===== config.mk =====
export PLATFORM = ihp-sg13g2
export DESIGN_NAME = mc_datapath_g2
export DESIGN_NICKNAME = d
export VERILOG_FILES = /design/src/rtl/mc_dp_pkg.sv /design/src/rtl/mc_alu.sv /design/src/rtl/mc_datapath_g2.sv
export SDC_FILE = /design/constraint.sdc
export NUM_CORES = 1
export LEC_CHECK = 0
export BUFFER_PORTS_ARGS = -buffer_cell sg13g2_buf_4
export CAP_MARGIN = 10
export CELL_PAD_IN_SITES_DETAIL_PLACEMENT = 1
export CELL_PAD_IN_SITES_GLOBAL_PLACEMENT = 2
export CORE_UTILIZATION = 38
export CTS_CLUSTER_DIAMETER = 60
export CTS_CLUSTER_SIZE = 7
export DETAILED_ROUTE_END_ITERATION = 10
export HOLD_SLACK_MARGIN = 0.15
export PLACE_DENSITY_LB_ADDON = 0.1
export SKIP_CTS_REPAIR_TIMING = 1
export SLEW_MARGIN = 20
export SYNTH_ARGS = -nofsm -noshare
export SYNTH_HDL_FRONTEND = slang
export SYNTH_SLANG_ARGS = --single-unit
export TNS_END_PERCENT = 20

===== constraint.sdc =====
create_clock -name clk -period 3.8 [get_ports clk]
set_input_delay 0.19 -clock clk [delete_from_list [all_inputs] [get_ports clk]]
set_output_delay 0.19 -clock clk [all_outputs]
set_load 0.01 [all_outputs]

===== src/rtl/mc_dp_pkg.sv =====
// Shared types for the multicycle datapath: control word layout, field encodings,
// PSW bit positions and the branch-condition evaluator.
package mc_dp_pkg;

    typedef enum logic [2:0] {
        ALU_ADD, ALU_ADC, ALU_SUB, ALU_SBC, ALU_AND, ALU_OR, ALU_XOR, ALU_PASSB
    } alu_op_e;

    typedef enum logic [2:0] {
        COND_Z, COND_NZ, COND_C, COND_NC, COND_N, COND_NN, COND_AL, COND_NV
    } cond_e;

    typedef enum logic {
        SRC_A_PC, SRC_A_REG
    } src_a_e;

    typedef enum logic [1:0] {
        SRC_B_REG, SRC_B_ONE, SRC_B_IMM, SRC_B_ZERO
    } src_b_e;

    typedef enum logic [1:0] {
        PC_SRC_ALU, PC_SRC_ALUOUT, PC_SRC_JUMP, PC_SRC_REG
    } pc_src_e;

    typedef enum logic [1:0] {
        M2R_ALUOUT, M2R_MDR, M2R_LLH, M2R_PC
    } mem_to_reg_e;

    localparam int PSW_N = 3;
    localparam int PSW_Z = 2;
    localparam int PSW_C = 1;
    localparam int PSW_V = 0;

    typedef struct packed {
        logic        ir_write;
        logic        reg_write;
        logic        reg_dst;
        mem_to_reg_e mem_to_reg;
        logic        ll_or_lh;
        src_a_e      alu_src_a;
        src_b_e      alu_src_b;
        logic        imm_long;
        alu_op_e     alu_op;
        logic        psw_en;
        logic        pc_write;
        logic        branch;
        cond_e       cond;
        pc_src_e     pc_src;
        logic        jr_sel;
        logic        iord;
        logic        mem_rd;
        logic        mem_wr;
        logic        outr_en;
    } ctrl_t;

    function automatic logic cond_eval(input cond_e c, input logic [3:0] flags);
        logic t;
        case (c)
            COND_Z:  t = flags[PSW_Z];
            COND_NZ: t = ~flags[PSW_Z];
            COND_C:  t = flags[PSW_C];
            COND_NC: t = ~flags[PSW_C];
            COND_N:  t = flags[PSW_N];
            COND_NN: t = ~flags[PSW_N];
            COND_AL: t = 1'b1;
            default: t = 1'b0;
        endcase
        return t;
    endfunction

endpackage


===== src/rtl/mc_alu.sv =====
// Datapath ALU: add/sub with carry, logic ops and pass-B, plus NZCV flags.
// Subtraction is a + ~b + cin, so C=1 reads as "no borrow".
module mc_alu
    import mc_dp_pkg::*;
#(
    parameter int DATA_W = 16
) (
    input  logic [DATA_W-1:0] a,
    input  logic [DATA_W-1:0] b,
    input  alu_op_e           op,
    input  logic              cin,
    output logic [DATA_W-1:0] result,
    output logic [3:0]        nzcv
);

    logic [DATA_W-1:0] bb;
    logic [DATA_W:0]   sum;
    logic              ci;
    logic              c_flag;
    logic              v_flag;

    always_comb begin
        bb     = (op == ALU_SUB || op == ALU_SBC) ? ~b : b;
        ci     = 1'b0;
        case (op)
            ALU_SUB:          ci = 1'b1;
            ALU_ADC, ALU_SBC: ci = cin;
            default:          ci = 1'b0;
        endcase
        sum    = {1'b0, a} + {1'b0, bb} + {{DATA_W{1'b0}}, ci};
        result = sum[DATA_W-1:0];
        c_flag = 1'b0;
        v_flag = 1'b0;
        case (op)
            ALU_ADD, ALU_ADC, ALU_SUB, ALU_SBC: begin
                c_flag = sum[DATA_W];
                v_flag = (a[DATA_W-1] == bb[DATA_W-1]) && (sum[DATA_W-1] != a[DATA_W-1]);
            end
            ALU_AND: result = a & b;
            ALU_OR:  result = a | b;
            ALU_XOR: result = a ^ b;
            default: result = b;
        endcase
        nzcv = {result[DATA_W-1], (result == '0), c_flag, v_flag};
    end

endmodule


===== src/rtl/mc_datapath_g2.sv =====
// Multicycle RISC datapath: one micro-step per accepted control word, memory over req/ack.
// Build option DP_DBG_EN adds a debug memory port served from IDLE ahead of control steps.
//   state | meaning
//   IDLE  | ready for a control word (or a debug request)
//   MEM   | memory step latched, mem_req held until mem_ack commits it
//   DBG   | debug access in flight, finishes on mem_ack (DP_DBG_EN only)
module mc_datapath_g2
    import mc_dp_pkg::*;
#(
    parameter int DATA_W = 16,
    parameter int ADDR_W = 8
) (
    input  logic              clk,
    input  logic              rst_n,
    input  logic              ctrl_valid,
    input  ctrl_t             ctrl,
    output logic              ctrl_ready,
    output logic              mem_req,
    output logic              mem_we,
    output logic [ADDR_W-1:0] mem_addr,
    output logic [DATA_W-1:0] mem_wdata,
    input  logic              mem_ack,
    input  logic [DATA_W-1:0] mem_rdata,
    output logic [15:0]       opcode,
    output logic [DATA_W-1:0] outr,
    output logic [3:0]        psw
`ifdef DP_DBG_EN
    ,
    input  logic              dbg_en,
    input  logic              dbg_we,
    input  logic [ADDR_W-1:0] dbg_addr,
    input  logic [DATA_W-1:0] dbg_wdata,
    output logic [DATA_W-1:0] dbg_rdata,
    output logic              dbg_ack
`endif
);

`ifdef DP_DBG_EN
    typedef enum logic [1:0] {ST_IDLE, ST_MEM, ST_DBG} state_e;
`else
    typedef enum logic {ST_IDLE, ST_MEM} state_e;
`endif

    state_e state_q, state_d;

    logic [DATA_W-1:0] pc_q, mdr_q, a_q, b_q, aluout_q, outr_q, wdata_q;
    logic [15:0]       ir_q;
    logic [3:0]        psw_q;
    logic [DATA_W-1:0] rf [8];
    ctrl_t             step_q;
    logic [ADDR_W-1:0] addr_q;
    logic              we_q;

    ctrl_t             act;
    logic              accept, mem_done, commit, mem_step_acc, is_mem_step;
    logic [DATA_W-1:0] rf_a, rf_b, imm, ll, lh, llh, wb_data, pc_next;
    logic [DATA_W-1:0] alu_a, alu_b, alu_res;
    logic [3:0]        alu_flags;
    logic              cond_true;

`ifdef DP_DBG_EN
    logic              dbg_start, dbg_done, dbg_ack_q;
    logic [DATA_W-1:0] dbg_rdata_q;
`endif

    always_ff @(posedge clk) begin
        if (!rst_n) state_q <= ST_IDLE;
        else        state_q <= state_d;
    end

    always_comb begin
        state_d     = state_q;
        ctrl_ready  = 1'b0;
        accept      = 1'b0;
        mem_done    = 1'b0;
        is_mem_step = ctrl.mem_rd | ctrl.mem_wr;
`ifdef DP_DBG_EN
        dbg_start   = 1'b0;
        dbg_done    = 1'b0;
`endif
        case (state_q)
            ST_IDLE: begin
`ifdef DP_DBG_EN
                if (dbg_en) begin
                    dbg_start = 1'b1;
                    state_d   = ST_DBG;
                end else begin
                    ctrl_ready = 1'b1;
                end
`else
                ctrl_ready = 1'b1;
`endif
                if (ctrl_ready && ctrl_valid) begin
                    accept = 1'b1;
                    if (is_mem_step) state_d = ST_MEM;
                end
            end
            ST_MEM: begin
                if (mem_ack) begin
                    mem_done = 1'b1;
                    state_d  = ST_IDLE;
                end
            end
`ifdef DP_DBG_EN
            ST_DBG: begin
                if (mem_ack) begin
                    dbg_done = 1'b1;
                    state_d  = ST_IDLE;
                end
            end
`endif
            default: state_d = ST_IDLE;
        endcase
    end

    // While a memory step waits, the latched word drives the datapath so it commits at mem_ack.
    assign act          = (state_q == ST_MEM) ? step_q : ctrl;
    assign mem_step_acc = accept && is_mem_step;
    assign commit       = (accept && !is_mem_step) || mem_done;

    assign rf_a = rf[ir_q[7:5]];
    assign rf_b = rf[act.reg_dst ? ir_q[10:8] : ir_q[4:2]];
    assign imm  = act.imm_long ? {{(DATA_W-8){ir_q[7]}}, ir_q[7:0]}
                               : {{(DATA_W-5){ir_q[4]}}, ir_q[4:0]};
    assign ll   = {{(DATA_W-8){1'b0}}, ir_q[7:0]};

    always_comb begin
        lh       = b_q;
        lh[15:8] = ir_q[7:0];
        llh      = act.ll_or_lh ? lh : ll;
    end

    assign alu_a = (act.alu_src_a == SRC_A_REG) ? a_q : pc_q;

    always_comb begin
        case (act.alu_src_b)
            SRC_B_REG: alu_b = b_q;
            SRC_B_ONE: alu_b = {{(DATA_W-1){1'b0}}, 1'b1};
            SRC_B_IMM: alu_b = imm;
            default:   alu_b = '0;
        endcase
    end

    mc_alu #(.DATA_W(DATA_W)) u_alu (
        .a      (alu_a),
        .b      (alu_b),
        .op     (act.alu_op),
        .cin    (psw_q[PSW_C]),
        .result (alu_res),
        .nzcv   (alu_flags)
    );

    always_comb begin
        case (act.mem_to_reg)
            M2R_ALUOUT: wb_data = aluout_q;
            M2R_MDR:    wb_data = mdr_q;
            M2R_LLH:    wb_data = llh;
            default:    wb_data = pc_q;
        endcase
        case (act.pc_src)
            PC_SRC_ALU:    pc_next = alu_res;
            PC_SRC_ALUOUT: pc_next = aluout_q;
            PC_SRC_JUMP:   pc_next = {pc_q[DATA_W-1:11], ir_q[10:0]};
            default:       pc_next = act.jr_sel ? b_q : a_q;
        endcase
    end

    assign cond_true = cond_eval(act.cond, psw_q);

    always_ff @(posedge clk) begin
        if (!rst_n) begin
            pc_q     <= '0;
            mdr_q    <= '0;
            a_q      <= '0;
            b_q      <= '0;
            aluout_q <= '0;
            outr_q   <= '0;
            ir_q     <= '0;
            psw_q    <= '0;
            step_q   <= '0;
            addr_q   <= '0;
            wdata_q  <= '0;
            we_q     <= 1'b0;
            for (int i = 0; i < 8; i++) rf[i] <= '0;
        end else begin
            if (commit) begin
                a_q      <= rf_a;
                b_q      <= rf_b;
                aluout_q <= alu_res;
                if (act.reg_write)                      rf[ir_q[10:8]] <= wb_data;
                if (act.pc_write || (act.branch && cond_true)) pc_q <= pc_next;
                if (act.psw_en)                         psw_q <= alu_flags;
                if (act.outr_en)                        outr_q <= alu_res;
            end
            if (mem_done) begin
                mdr_q <= mem_rdata;
                if (step_q.ir_write) ir_q <= mem_rdata[15:0];
            end
            if (mem_step_acc) begin
                step_q  <= ctrl;
                addr_q  <= ctrl.iord ? aluout_q[ADDR_W-1:0] : pc_q[ADDR_W-1:0];
                wdata_q <= b_q;
                we_q    <= ctrl.mem_wr;
            end
`ifdef DP_DBG_EN
            if (dbg_start) begin
                addr_q  <= dbg_addr;
                wdata_q <= dbg_wdata;
                we_q    <= dbg_we;
            end
`endif
        end
    end

`ifdef DP_DBG_EN
    always_ff @(posedge clk) begin
        if (!rst_n) begin
            dbg_rdata_q <= '0;
            dbg_ack_q   <= 1'b0;
        end else begin
            dbg_ack_q <= dbg_done;
            if (dbg_done && !we_q) dbg_rdata_q <= mem_rdata;
        end
    end

    assign dbg_rdata = dbg_rdata_q;
    assign dbg_ack   = dbg_ack_q;
`endif

    assign mem_req   = (state_q != ST_IDLE);
    assign mem_we    = mem_req && we_q;
    assign mem_addr  = addr_q;
    assign mem_wdata = wdata_q;
    assign opcode    = ir_q;
    assign outr      = outr_q;
    assign psw       = psw_q;

endmodule


# Word-level counts from Yosys, hierarchy flattened
# Memory sizes are Yosys's and may differ from the RTL's. A register that Yosys moved wholly into a read port is not among the register bits.
# Cells that the tools add are included.
[classes]
n_bitwise = 10
n_addsub = 2
n_reduce_logical = 25
eq_ne = 20
mux = 33
[ops]
columns = ["op", "count"]
rows = [
  ["$pmux W16 S3", 3],
  ["$mux W16", 6],
  ["$pmux W16 S4", 1],
  ["$mux W25", 1],
  ["$eq A3 B3 Y1 const B", 6],
  ["$add A16 B16 Y17", 1],
  ["$add A17 B1 Y17", 1],
  ["$and A16 B16 Y16", 1],
  ["$logic_not A16 Y1", 1],
  ["$mux W1", 16],
  ["$not A16 Y16", 1],
  ["$or A16 B16 Y16", 1],
  ["$reduce_or A16 Y1", 1],
  ["$xor A16 B16 Y16", 1],
  ["$eq A3 B2 Y1 const B", 4],
  ["$mux W8", 1],
  ["$reduce_and A2 Y1", 4],
  ["$pmux W1 S7", 1],
  ["$eq A2 B1 Y1 const B", 3],
  ["$eq A2 B2 Y1 const B", 3],
  ["$eq A3 B1 Y1 const B", 2],
  ["$logic_not A2 Y1", 3],
  ["$logic_not A3 Y1", 2],
  ["$mux W3", 2],
  ["11 further kinds", 24],
]
[totals]
mem_count = 1
mem_bits_rw = 128
out_inout_bits = 63
register_bits = 135
[memory_table]
columns = ["name", "words", "word_bits", "rd", "rd_ports_with_merged_regs", "wr", "line_no", "text"]
rows = [
  ["rf", 8, 16, 2, 2, 8, "mc_datapath_g2.sv:49", "logic [DATA_W-1:0] rf [8];"],
]

# Logic depth before layout (Yosys ltp)
# Gate-level depths: netlist (run 1).
[depth]
word_depth = 10
depth_mapped = 21

# Cells and area by module
# A second synthesis (run 1) with hierarchy kept.
[unflattened]
hier_cells = 2319
hier_area_um2 = 36527.2
[by_module_without_submodules]
columns = ["module", "area_per_inst_um2", "instances", "cells_per_inst"]
rows = [
  ["mc_datapath_g2", 30024.9, 1, 1674],
  ["mc_alu", 6502.2, 1, 645],
]

# Least setup slack after synthesis (run 1)
# Ideal clock, no wire load.
[synth_path]
path_type = "register to register"
start = "register state_q, in the netlist mem_req"
end = "register pc_q[15]"
t_required_ps = 3676
arrival_ps = 2344
setup_time_ps = 124
path_stages_with_launch = 21
slack_ps = 1332
path_buffers = 8
path_cell_list = "dfrbpq_1 -> buf_8 -> buf_16 -> mux2_2 -> buf_8 -> nor2b_2 -> buf_8 -> xnor2_1 -> buf_4 -> a221oi_1 -> nor4_1 -> buf_4 -> a221oi_1 -> o21ai_1 -> buf_4 -> a21oi_1 -> or4_1 -> and4_1 -> buf_2 -> a21o_1 -> a21oi_1"
[synth_via]
elab_chain_len = 9
elab_cells_between_ends = 47
classes_between = "add/sub (2); eq/ne (16); mux (12); bitwise (5); reduce/logical (12)"
[synth_lines]
columns = ["item", "line_no", "text"]
rows = [
  ["start, declared", "mc_datapath_g2.sv:44", "state_e state_q, state_d;"],
  ["start signal, assigned", "mc_datapath_g2.sv:68", "else state_q <= state_d;"],
  ["$mux W25", "mc_datapath_g2.sv:117", "assign act = (state_q == ST_MEM) ? step_q : ctrl;"],
  ["$eq A2 B2 Y1, or another cell as far along", "mc_datapath_g2.sv:136", "case (act.alu_src_b)"],
  ["$pmux W16 S3", "mc_datapath_g2.sv:136", ""],
  ["$not A16 Y16", "mc_alu.sv:23", "bb = (op == ALU_SUB || op == ALU_SBC) ? ~b : b;"],
  ["$mux W16", "mc_alu.sv:23", ""],
  ["$add A16 B16 Y17", "mc_alu.sv:30", "sum = {1'b0, a} + {1'b0, bb} + {{DATA_W{1'b0}}, ci};"],
  ["$add A17 B1 Y17", "mc_alu.sv:30", ""],
  ["$pmux W16 S4", "mc_alu.sv:34", "case (op)"],
  ["$pmux W16 S3", "mc_datapath_g2.sv:160", "case (act.pc_src)"],
  ["end signal, assigned", "mc_datapath_g2.sv:191", "if (act.pc_write || (act.branch && cond_true)) pc_q <= pc_next;"],
  ["end, declared", "mc_datapath_g2.sv:46", "logic [DATA_W-1:0] pc_q, mdr_q, a_q, b_q, aluout_q, outr_q, wdata_q;"],
]
# Parallel ways exist; a longest one is shown, timed or not.
# A chain may end at the register's enable or synchronous reset.

# Worst setup path in the final report (run 1)
[layout_path]
start = "input port ctrl[17] (netlist name)"
end = "register pc_q[15]"
[layout_via]
elab_chain_len = 9
elab_cells_between_ends = 14
classes_between = "add/sub (2); eq/ne (2); mux (5); bitwise (4); reduce/logical (1)"
[layout_lines]
columns = ["item", "line_no", "text"]
rows = [
  ["start, declared", "mc_datapath_g2.sv:16", "input ctrl_t ctrl,"],
  ["$mux W25 *", "mc_datapath_g2.sv:117", ""],
  ["$eq A2 B2 Y1, or another cell as far along", "mc_datapath_g2.sv:136", ""],
  ["$pmux W16 S3 *", "mc_datapath_g2.sv:136", ""],
  ["$not A16 Y16", "mc_alu.sv:23", ""],
  ["$mux W16", "mc_alu.sv:23", ""],
  ["$add A16 B16 Y17", "mc_alu.sv:30", ""],
  ["$add A17 B1 Y17", "mc_alu.sv:30", ""],
  ["$pmux W16 S4 *", "mc_alu.sv:34", ""],
  ["$pmux W16 S3 *", "mc_datapath_g2.sv:160", ""],
]
# Every way passes the cells marked *; elsewhere a longest branch is shown, timed or not.

==> results of run 1 <==
-- worst reg2reg max path, delay by kind of cell (launching register included) --
| family | cells | stage delay, ns |
|---|---|---|
| and+or+nand+nor | 2 | 0.48 |
| buffers and inverters | 2 | 0.41 |
| AOI/OAI and AO/OA | 9 | 1.92 |
| DFF | 1 | 0.25 |
| xor gates and xnor gates | 1 | 0.29 |
-- Yosys cell counts, types with 30 or more instances --
master / n
xnor2_1: 39
a221oi_1: 31
nand2b_1: 78
nor3_1: 41
a21oi_1: 196
buf_2: 30
mux2_1: 105
and2_1: 69
inv_1: 32
o21ai_1: 240
mux4_1: 77
nand2_1: 200
nand3_1: 170
nor2_1: 135
buf_1: 238
a22oi_1: 34
dfrbpq_1: 293
nor2b_1: 49
-- power groups by stage --
stage	clock network [uW]	logic (uW)	registers, uW
after global placement	0	782	4340
after floorplan	0	565	4320
after CTS	3830	795	4310
after detailed placement	0	790	4340
after global routing	3970	912	4310
final	3810	833	4310
-- registers in the layout (all words and copies together), names as in the netlist --
register	count
step_q	23
we_q	1
mdr_q	16
pc_q	16
outr	16
psw	4
mem_wdata	16
rf	128
mem_req	1
aluout_q	16
a_q	16
mem_addr	8
b_q	16
opcode	16
-- routing by layer --
| metal | part of all wire | wire length, microns |
|---|---|---|
| Metal2 | 0.49 | 49090 |
| Metal5 | 0.00024 | 24 |
| Metal3 | 0.48 | 48150 |
| Metal4 | 0.022 | 2176 |
-- cells by family (layout without fill, tap and decap cells) --
kind of cell	count (synthesis)	after routing	synth area share
AND/OR/NAND/NOR	809	809	0.1999
AO/OA/AOI/OAI	529	529	0.1487
buffers and inverters	327	504	0.07770
flip-flops	293	293	0.4156
multiplexers	183	183	0.1407
XOR/XNOR	41	41	0.01723
other	1	293	0.0002101
-- final timing paths --
kind	slack [ns]	cells after the start	endpoint	startpoint
hold reg to reg	0.30	2	mdr_q[8]$_SDFFE_PN0P_	mdr_q[8]$_SDFFE_PN0P_
setup / recovery	0.25	16	pc_q[15]$_SDFFE_PN0P_	ctrl[17]
hold / removal	0.26	5	mem_addr[3]$_SDFFE_PN0P_	ctrl[3]
setup reg to reg	0.31	14	pc_q[15]$_SDFFE_PN0P_	mem_req$_SDFF_PN0_
-- through the flow --
| stage | total power, uW | instances | utilization | hold slack (ns) |
|---|---|---|---|---|
| 2_1_floorplan | 4885 | 2475 | - | 0.2761 |
| 4_1_cts | 8939 | 2610 | 0.4523 | 0.02932 |
| 3_5_place_dp | 5132 | 2518 | 0.4161 | 0.2916 |
| 5_1_grt | 9192 | 2652 | 0.4599 | 0.2379 |
| 3_3_place_gp | 5123 | 2518 | 0.4161 | 0.2857 |
| 6_report | 8954 | 2652 | 0.4599 | 0.2594 |
-- area by class of cell --
| cell class | instances | area [sq um] |
|---|---|---|
| Sequential cell | 293 | 14350 |
| Timing Repair Buffer | 379 | 3923 |
| Multi-Input combinational cell | 1562 | 17490 |
| Clock buffer | 71 | 3112 |
| Clock inverter | 21 | 143.3 |
| Fill cell | 6108 | 48540 |
| Tie cell | 293 | 2126 |
| Inverter | 33 | 181.4 |
==> out/metrics.csv, run 1 <==
stage;metric;value;unit
detailed_routing;total wire length;99440;microns
finish;fin area;41330;sq um
synth;ys flop type;dfrbpq_1;
sta;shortest period the worst path allows;3.550;ns
sta;final worst path period share;0.9341;
global_routing;GR peak layer;Metal2;
power;Worst IR Drop VDD;3.953;mV
placement;DP Area;37390;sq um
synth;cell area after synthesis;34540;sq um
die;CORE AREA;89870;sq um
global_routing;GRT overflow;0;
global_routing;first-pass GRT wire length;144100;microns
critical_path;crit path kind;in2reg;
detailed_routing;Wirelength per Cell;37.50;microns
synth;Post-Syn Instances;2183;
die;chip height;336.5;microns
detailed_routing;DR iter-0 viols;885;
synth;Unique masters post-synth;40;
synth;leading area contributor after synthesis;dfrbpq_1;
sta;Setup violations, final;0;
critical_path;peak fanout along the critical path;8;
power;clock share of power;0.426;
synth;register area share after synthesis;0.4156;
critical_path;Worst setup EP type;flip-flop;
finish;Area Overhead vs Synth;19.67;%
synth;Avg Inst Size Synth;15.82;sq um
sta;max-fanout violation count;0;
worst_hold_path;min-delay worst type;in2reg;
synth;yosys warns;1;
critical_path;crit-path leading delay family;compound AO/OA/AOI/OAI gates;
sta;Worst Skew;0.009028;ns
detailed_routing;router iterations before antenna repair;5;
global_routing;gr usage total;0.1133;
status;status;completed;
critical_path;Buf/Inv on CP;3;
power;sw frac;0.1930;
die;Core Rows;79;
cts;H-tree levels;3;
power;Comb pwr share;0.093;
global_routing;GRT Metal3 Usage;0.1997;
detailed_routing;Final ANT Viol Nets;0;
placement;pre-CTS setup slack;0.3514;ns
power;PwrDens;216.6;nW/um^2
global_routing;Metal2 capacity usage during global routing;0.2555;
power;sequential share of power;0.481;
cts;Max clock buf depth;3;
finish;most frequent cells in the layout;293 x dfrbpq_1, 293 x tiehi, 240 x o21ai_1;
power;Leak Pwr;3.037;uW
flow_run;Max-Cap Viols;0;
sta;total negative slack;0;ns
sta;Worst Tran Pin Value;0.9843;ns
sta;Hold Fails Final Rpt;0;
cts;CTS Buf Count;59;
sta;Peak Freq;281.7;MHz
critical_path;worst-path cell chain;dlygate4sd3_1, buf_4, nand2b_1, o21ai_1, a22oi_1, xnor2_1, a221oi_1, nor4_1, buf_1, a221oi_1, o21ai_1, a21oi_1, o21ai_1, and4_1, a21o_1, a21oi_1;
placement;DP HPWL;78620;microns
die;TAP cells;0;
synth;top post-synthesis cells by area;dfrbpq_1 42%, mux4_1 8.5%, o21ai_1 6.3%;
critical_path;Worst EP arrival;3.71;ns
placement;global placer's final weighted congestion;0.5035;
power;sw power;1728;uW
critical_path;Worst path slowest cell;dlygate4sd3_1;
critical_path;CP Data Required Time;3.96;ns
critical_path;Crit path largest cell delay;0.38;ns
sta;setup slack after layout;0.2502;ns
die;die area;113200;sq um
power;Internal Power;7223;uW
sta;RSZ-0062 raised after global routing;no;
finish;# diodes;0;
placement;input/output buffers;108;
synth;FF+latch count, synth;293;
die;Top Ports;109;
sta;Slew HR;0.6075;
detailed_routing;total number of vias;16840;
critical_path;Worst setup SP type;input pin;
cts;CTS tree;done;
global_routing;pin count of the biggest net entering global routing;9;
global_routing;initial antenna violation count;0;
synth;top cell type's share of synthesized area;0.4156;
global_routing;number of global-route vias before repair;17810;
cts;clk slew on worst S/H paths;0.02;ns
die;Initial Util;0.3843;
global_routing;GR Util Metal4;0.002056;
finish;nets;2667;
detailed_routing;drt drc;0;
cts;total clock sinks;293;
cts;CTS root buffer;buf_16;
die;Die W;336.5;microns
critical_path;most used cell, CP;o21ai_1;
sta;Max Slew Vio Count;0;
finish;layout cell share with drive strength beyond 1;0.07617;
detailed_routing;Via density;6.348;
cts;Clk Latency, worst-skew pair;0.29;ns
(Power assumes the default switching activity.)
==> run 2: changes to the inputs <==
- clock period: 3.8 -> 4.05 ns (I/O delays scaled with it)
==> out/metrics.csv, run 2 (same netlist as run 1, synthesis figures left out) <==
stage;metric;value;unit;change
power;clock share of power;0.428;;+0.002
global_routing;number of global-route vias before repair;17640;;-1.0%
worst_hold_path;min-delay worst type;in2reg;;
sta;Peak Freq;280.1;MHz;
cts;CTS Buf Count;61;;+3.4%
cts;H-tree levels;3;;unchanged
placement;DP Area;37330;sq um;-0.17%
die;TAP cells;0;;unchanged
die;Initial Util;0.3843;;unchanged
die;Top Ports;109;;unchanged
critical_path;Worst setup EP type;flip-flop;;
die;Core Rows;79;;unchanged
finish;fin area;41260;sq um;-0.18%
finish;final design utilization;0.4591;;-0.0008480
global_routing;pin count of the biggest net entering global routing;9;;unchanged
sta;RSZ-0062 raised after global routing;no;;
finish;most frequent cells in the layout;293 x dfrbpq_1, 293 x tiehi, 240 x o21ai_1;;
sta;Worst Tran Pin Value;1.014;ns;+0.02990 ns
finish;nets;2658;;-0.34%
finish;max reg flops;128;;unchanged
flow_run;Max-Cap Viols;0;;unchanged
global_routing;gr usage total;0.1115;;-0.001779
sta;final worst path period share;0.8814;;
die;CORE AREA;89870;sq um;unchanged
sta;Worst Skew;0.01172;ns;+0.002688 ns
cts;total clock sinks;293;;unchanged
status;status;completed;;
placement;input/output buffers;108;;unchanged
detailed_routing;drt drc;0;;unchanged
sta;total negative slack;0;ns;unchanged
finish;Area Overhead vs Synth;19.45;%;
critical_path;crit path kind;reg2reg;;
cts;CTS tree;done;;
global_routing;GRT overflow;0;;unchanged
sta;Max Slew Vio Count;0;;unchanged
detailed_routing;Final ANT Viol Nets;0;;unchanged
sta;shortest period the worst path allows;3.570;ns;
power;Worst IR Drop VDD;3.245;mV;-18%
sta;max-fanout violation count;0;;unchanged
global_routing;initial antenna violation count;0;;unchanged
detailed_routing;Wirelength per Cell;37.08;microns;-1.1%
power;sw frac;0.1957;;+0.002713
cts;clk slew on worst S/H paths;0.02;ns;about the same
placement;global placer's final weighted congestion;0.5067;;+0.64%
finish;# diodes;0;;unchanged
critical_path;Worst setup SP type;flip-flop;;
detailed_routing;total wire length;97840;microns;-1.6%
cts;Clk Latency, worst-skew pair;0.30;ns;about the same
finish;Largest Register;rf;;
critical_path;Worst EP arrival;3.74;ns;+0.03 ns
finish;Final Non-Filler Cells;2639;;-0.49%
die;die area;113200;sq um;unchanged
global_routing;first-pass GRT wire length;142000;microns;-1.4%
finish;layout cell share with drive strength beyond 1;0.08147;;+0.005301
detailed_routing;total number of vias;16810;;-0.14%
power;sw power;1650;uW;-4.5%
sta;Setup violations, final;0;;unchanged
power;PwrDens;204.3;nW/um^2;-5.7%
die;Die W;336.5;microns;unchanged
detailed_routing;Via density;6.371;;+0.36%
power;Comb pwr share;0.092;;about the same
power;Internal Power;6778;uW;-6.2%
detailed_routing;DR iter-0 viols;898;;+1.5%
cts;CTS root buffer;buf_16;;
placement;DP Cell Count;2508;;-0.40%
die;chip height;336.5;microns;unchanged
cts;Max clock buf depth;3;;unchanged
sta;Slew HR;0.5955;;-0.01192
placement;DP HPWL;77230;microns;-1.8%
power;Leak Pwr;3.042;uW;+0.18%
detailed_routing;router iterations before antenna repair;5;;unchanged
critical_path;CP Data Required Time;4.22;ns;+0.26 ns
sta;Hold Fails Final Rpt;0;;unchanged
power;sequential share of power;0.480;;about the same
finish;Top Registers;rf x128, step_q x23;;
critical_path;peak fanout along the critical path;8;;unchanged
finish;FILL cells;6115;;+0.11%
run 2: cell count changes in the layout (fill, tap and decap cells not counted), sizes merged:
cell | previous run | this run
dlygate4sd3 | 42 | 41
buf | 408 | 399
inv | 54 | 51
run 2: worst max-delay path, cell delays in order, from the launching register on:
cell	delay, ns
dfrbpq_1	0.22
buf_1	0.13
buf_1	0.18
o21ai_1	0.38
a22oi_1	0.24
xnor2_1	0.27
a221oi_1	0.17
nor4_1	0.20
buf_1	0.23
a21oi_1	0.23
o21ai_1	0.25
nand2_2	0.10
mux2_1	0.15
nand4_1	0.41
o21ai_1	0.19
a21oi_1	0.09
run 2: cell type report:
cell class | instances | area [sq um] | area share
clock buffer | 72 | 3114 | 0.07547
clock inverter | 18 | 143.3 | 0.003474
inverter | 33 | 181.4 | 0.004398
multi-input combinational | 1562 | 17490 | 0.4240
sequential | 293 | 14350 | 0.3479
tie | 293 | 2126 | 0.05154
timing repair buffer | 368 | 3845 | 0.09319
run 2: routing by layer:
layer / wire length, microns / share of wire / vias to the layer above / GRT usage
Metal3: 46630 / 0.48 / 264 / 0.1928
Metal1: - / - / 8518 / -
Metal4: 1964 / 0.020 / 4 / 0.003814
Metal2: 49220 / 0.50 / 8026 / 0.2544
Metal5: 35 / 0.00036 / - / 0
run 2: worst paths after layout:
kind | end | startpoint | cells after the start | slack [ns]
setup / recovery | pc_q[12]$_SDFFE_PN0P_ | mem_req$_SDFF_PN0_ | 15 | 0.48
hold reg to reg | pc_q[6]$_SDFFE_PN0P_ | pc_q[6]$_SDFFE_PN0P_ | 2 | 0.30
setup reg to reg | pc_q[12]$_SDFFE_PN0P_ | mem_req$_SDFF_PN0_ | 15 | 0.48
hold / removal | mdr_q[2]$_SDFFE_PN0P_ | mem_ack | 3 | 0.20
run 2: power groups by stage:
stage / Sequential, uW / Combinational [uW] / Clock [uW]
final: 4040 / 777 / 3610
after global routing: 4050 / 849 / 3750
after CTS: 4040 / 742 / 3630
after detailed placement: 4070 / 738 / 0
after global placement: 4070 / 732 / 0
after floorplan: 4050 / 531 / 0
run 2: stage by stage:
stage               hold WS [ns]  power [uW]  setup slack (ns)
finish                    0.1962        8431            0.4803
global route              0.1895        8643            0.2112
CTS                      0.03687        8413            0.5391
detailed placement        0.2903        4812            0.5797
global placement          0.2861        4805            0.7417
floorplan                 0.2761        4583             1.582
==> run 3: changes to the inputs <==
- CORE_UTILIZATION: 38 -> 45
- clock period: 4.05 -> 4.2 ns (I/O delays scaled with it)
==> out/metrics.csv, run 3 (same netlist as run 1, synthesis figures left out) <==
stage;metric;value;unit;change
die;Initial Util;0.4590;;+0.07470
critical_path;worst flop-to-flop path endpoint;pc_q[15]$_SDFFE_PN0P_;;
detailed_routing;total number of vias;16980;;+0.99%
power;PwrDens;184.5;nW/um^2;-9.7%
critical_path;Critical Path Start;mem_req$_SDFF_PN0_;;
cts;Clk Latency, worst-skew pair;0.35;ns;+0.05 ns
power;Worst IR Drop VDD;4.673;mV;+44%
sta;RSZ-0062 raised after global routing;no;;
detailed_routing;Wirelength per Cell;35.81;microns;-3.4%
sta;Worst Tran Pin Value;0.8178;ns;-0.1964 ns
finish;final design utilization;0.5391;;+0.08007
die;Core Rows;72;;-8.9%
cts;Max clock buf depth;3;;unchanged
global_routing;GRT overflow;0;;unchanged
die;chip height;312.0;microns;-7.3%
critical_path;flop2flop setup slack;0.68;ns;+0.20 ns
power;Leak Pwr;2.160;uW;-29%
critical_path;Worst setup EP type;flip-flop;;
sta;Hold Fails Final Rpt;0;;unchanged
critical_path;FF-to-FF path depth;17;;+2
sta;setup slack after layout;0.6790;ns;+0.1987 ns
placement;DP Cell Count;2505;;-0.12%
detailed_routing;DR iter-0 viols;985;;+9.7%
critical_path;worst setup path endpoint;pc_q[15]$_SDFFE_PN0P_;;
critical_path;R2R Path Start;mem_req$_SDFF_PN0_;;
finish;layout cell share with drive strength beyond 1;0.07257;;-0.008896
detailed_routing;drt drc;0;;unchanged
die;Top Ports;109;;unchanged
global_routing;initial antenna violation count;0;;unchanged
global_routing;number of global-route vias before repair;17530;;-0.59%
cts;CTS Buf Count;56;;-8.2%
finish;Area Overhead vs Synth;17.46;%;
sta;Max Slew Vio Count;0;;unchanged
cts;CTS tree;done;;
placement;input/output buffers;108;;unchanged
sta;Slew HR;0.6738;;+0.07831
finish;Top Registers;rf x128, step_q x23;;
sta;shortest period the worst path allows;3.521;ns;-0.04867 ns
sta;Setup violations, final;0;;unchanged
sta;Worst Skew;0.01681;ns;+0.005095 ns
sta;Peak Freq;284.0;MHz;+1.4%
placement;DP Area;37300;sq um;about the same
detailed_routing;router iterations before antenna repair;5;;unchanged
sta;final worst path period share;0.8383;;-0.04307
cts;H-tree levels;3;;unchanged
sta;max-fanout violation count;0;;unchanged
critical_path;CP Data Required Time;4.41;ns;+0.19 ns
cts;CTS root buffer;buf_8;;
finish;nets;2653;;-0.19%
die;CORE AREA;75250;sq um;-16%
die;TAP cells;0;;unchanged
finish;fin area;40570;sq um;-1.7%
detailed_routing;Via density;6.485;;+1.8%
cts;total clock sinks;293;;unchanged
critical_path;Worst setup SP type;flip-flop;;
finish;max reg flops;128;;unchanged
critical_path;crit path kind;reg2reg;;
detailed_routing;total wire length;93740;microns;-4.2%
detailed_routing;Final ANT Viol Nets;0;;unchanged
status;status;completed;;
global_routing;pin count of the biggest net entering global routing;9;;unchanged
placement;global placer's final weighted congestion;0.5141;;+1.5%
critical_path;Worst EP arrival;3.73;ns;about the same
finish;most frequent cells in the layout;293 x dfrbpq_1, 293 x tiehi, 240 x o21ai_1;;
placement;pre-CTS setup slack;0.7735;ns;+0.1938 ns
finish;Largest Register;rf;;
die;Die W;312.0;microns;-7.3%
die;die area;97370;sq um;-14%
finish;Final Non-Filler Cells;2618;;-0.80%
worst_hold_path;min-delay worst type;in2reg;;
global_routing;gr usage total;0.1233;;+0.01175
sta;total negative slack;0;ns;unchanged
placement;DP HPWL;74530;microns;-3.5%
critical_path;peak fanout along the critical path;8;;unchanged
finish;# diodes;0;;unchanged
cts;clk slew on worst S/H paths;0.03;ns;about the same
flow_run;Max-Cap Viols;0;;unchanged
global_routing;first-pass GRT wire length;137900;microns;-2.9%
run 3: cell type report:
class	count	area, sq um
Clock buffer	60	2482
Clock inverter	9	68.95
Fill cell	5003	34680
Inverter	33	181.4
Multi-Input combinational cell	1562	17490
Sequential cell	293	14350
Tie cell	293	2126
Timing Repair Buffer	368	3861
run 3: report_power, final:
part | internal (uW) | switching (uW)
clock network | 1890 | 956
logic | 285 | 459
registers | 3860 | 36.7
run 3: per-layer routing:
| layer | routed length (microns) | vias to the layer above | part of all wire | global-route usage |
|---|---|---|---|---|
| Metal4 | 2325 | 8 | 0.025 | 0.0006531 |
| Metal2 | 47470 | 8122 | 0.51 | 0.2929 |
| Metal1 | - | 8476 | - | - |
| Metal5 | 28 | - | 0.00030 | 0 |
| Metal3 | 43920 | 373 | 0.47 | 0.2073 |
run 3: stage by stage:
step                      total power, uW  hold slack, ns
after CTS                            7447         0.01408
after detailed placement             4624          0.2926
after floorplan                      4419          0.2761
after global routing                 7671          0.1963
final                                7484          0.2056
after global placement               4615          0.2854
run 3: critical path, cell delays in order, from the launching register on:
cell      delay (ns)
dfrbpq_1        0.19
buf_1           0.18
buf_1           0.19
mux2_2          0.22
nand2b_1        0.26
buf_2           0.21
buf_1           0.18
and3_1          0.14
or3_1           0.26
a21oi_1         0.14
nand2_1         0.07
a221oi_1        0.19
o21ai_1         0.29
o21ai_1         0.22
or4_1           0.14
and4_1          0.28
a21o_1          0.16
a21oi_1         0.06
run 3: worst min path at each step:
stage                                 from                      end  slack, ns  depth (start not counted)
finish                             mem_ack       mem_req$_SDFF_PN0_       0.21                          4
global route                       mem_ack       mem_req$_SDFF_PN0_       0.20                          4
CTS                               ctrl[10]  step_q[10]$_SDFFE_PN0P_       0.01                          3
detailed placement    pc_q[6]$_SDFFE_PN0P_     pc_q[6]$_SDFFE_PN0P_       0.29                          2
global placement    rf[4][1]$_SDFFCE_PN0P_   rf[4][1]$_SDFFCE_PN0P_       0.29                          2
floorplan           rf[2][0]$_SDFFCE_PN0P_   rf[2][0]$_SDFFCE_PN0P_       0.28                          2
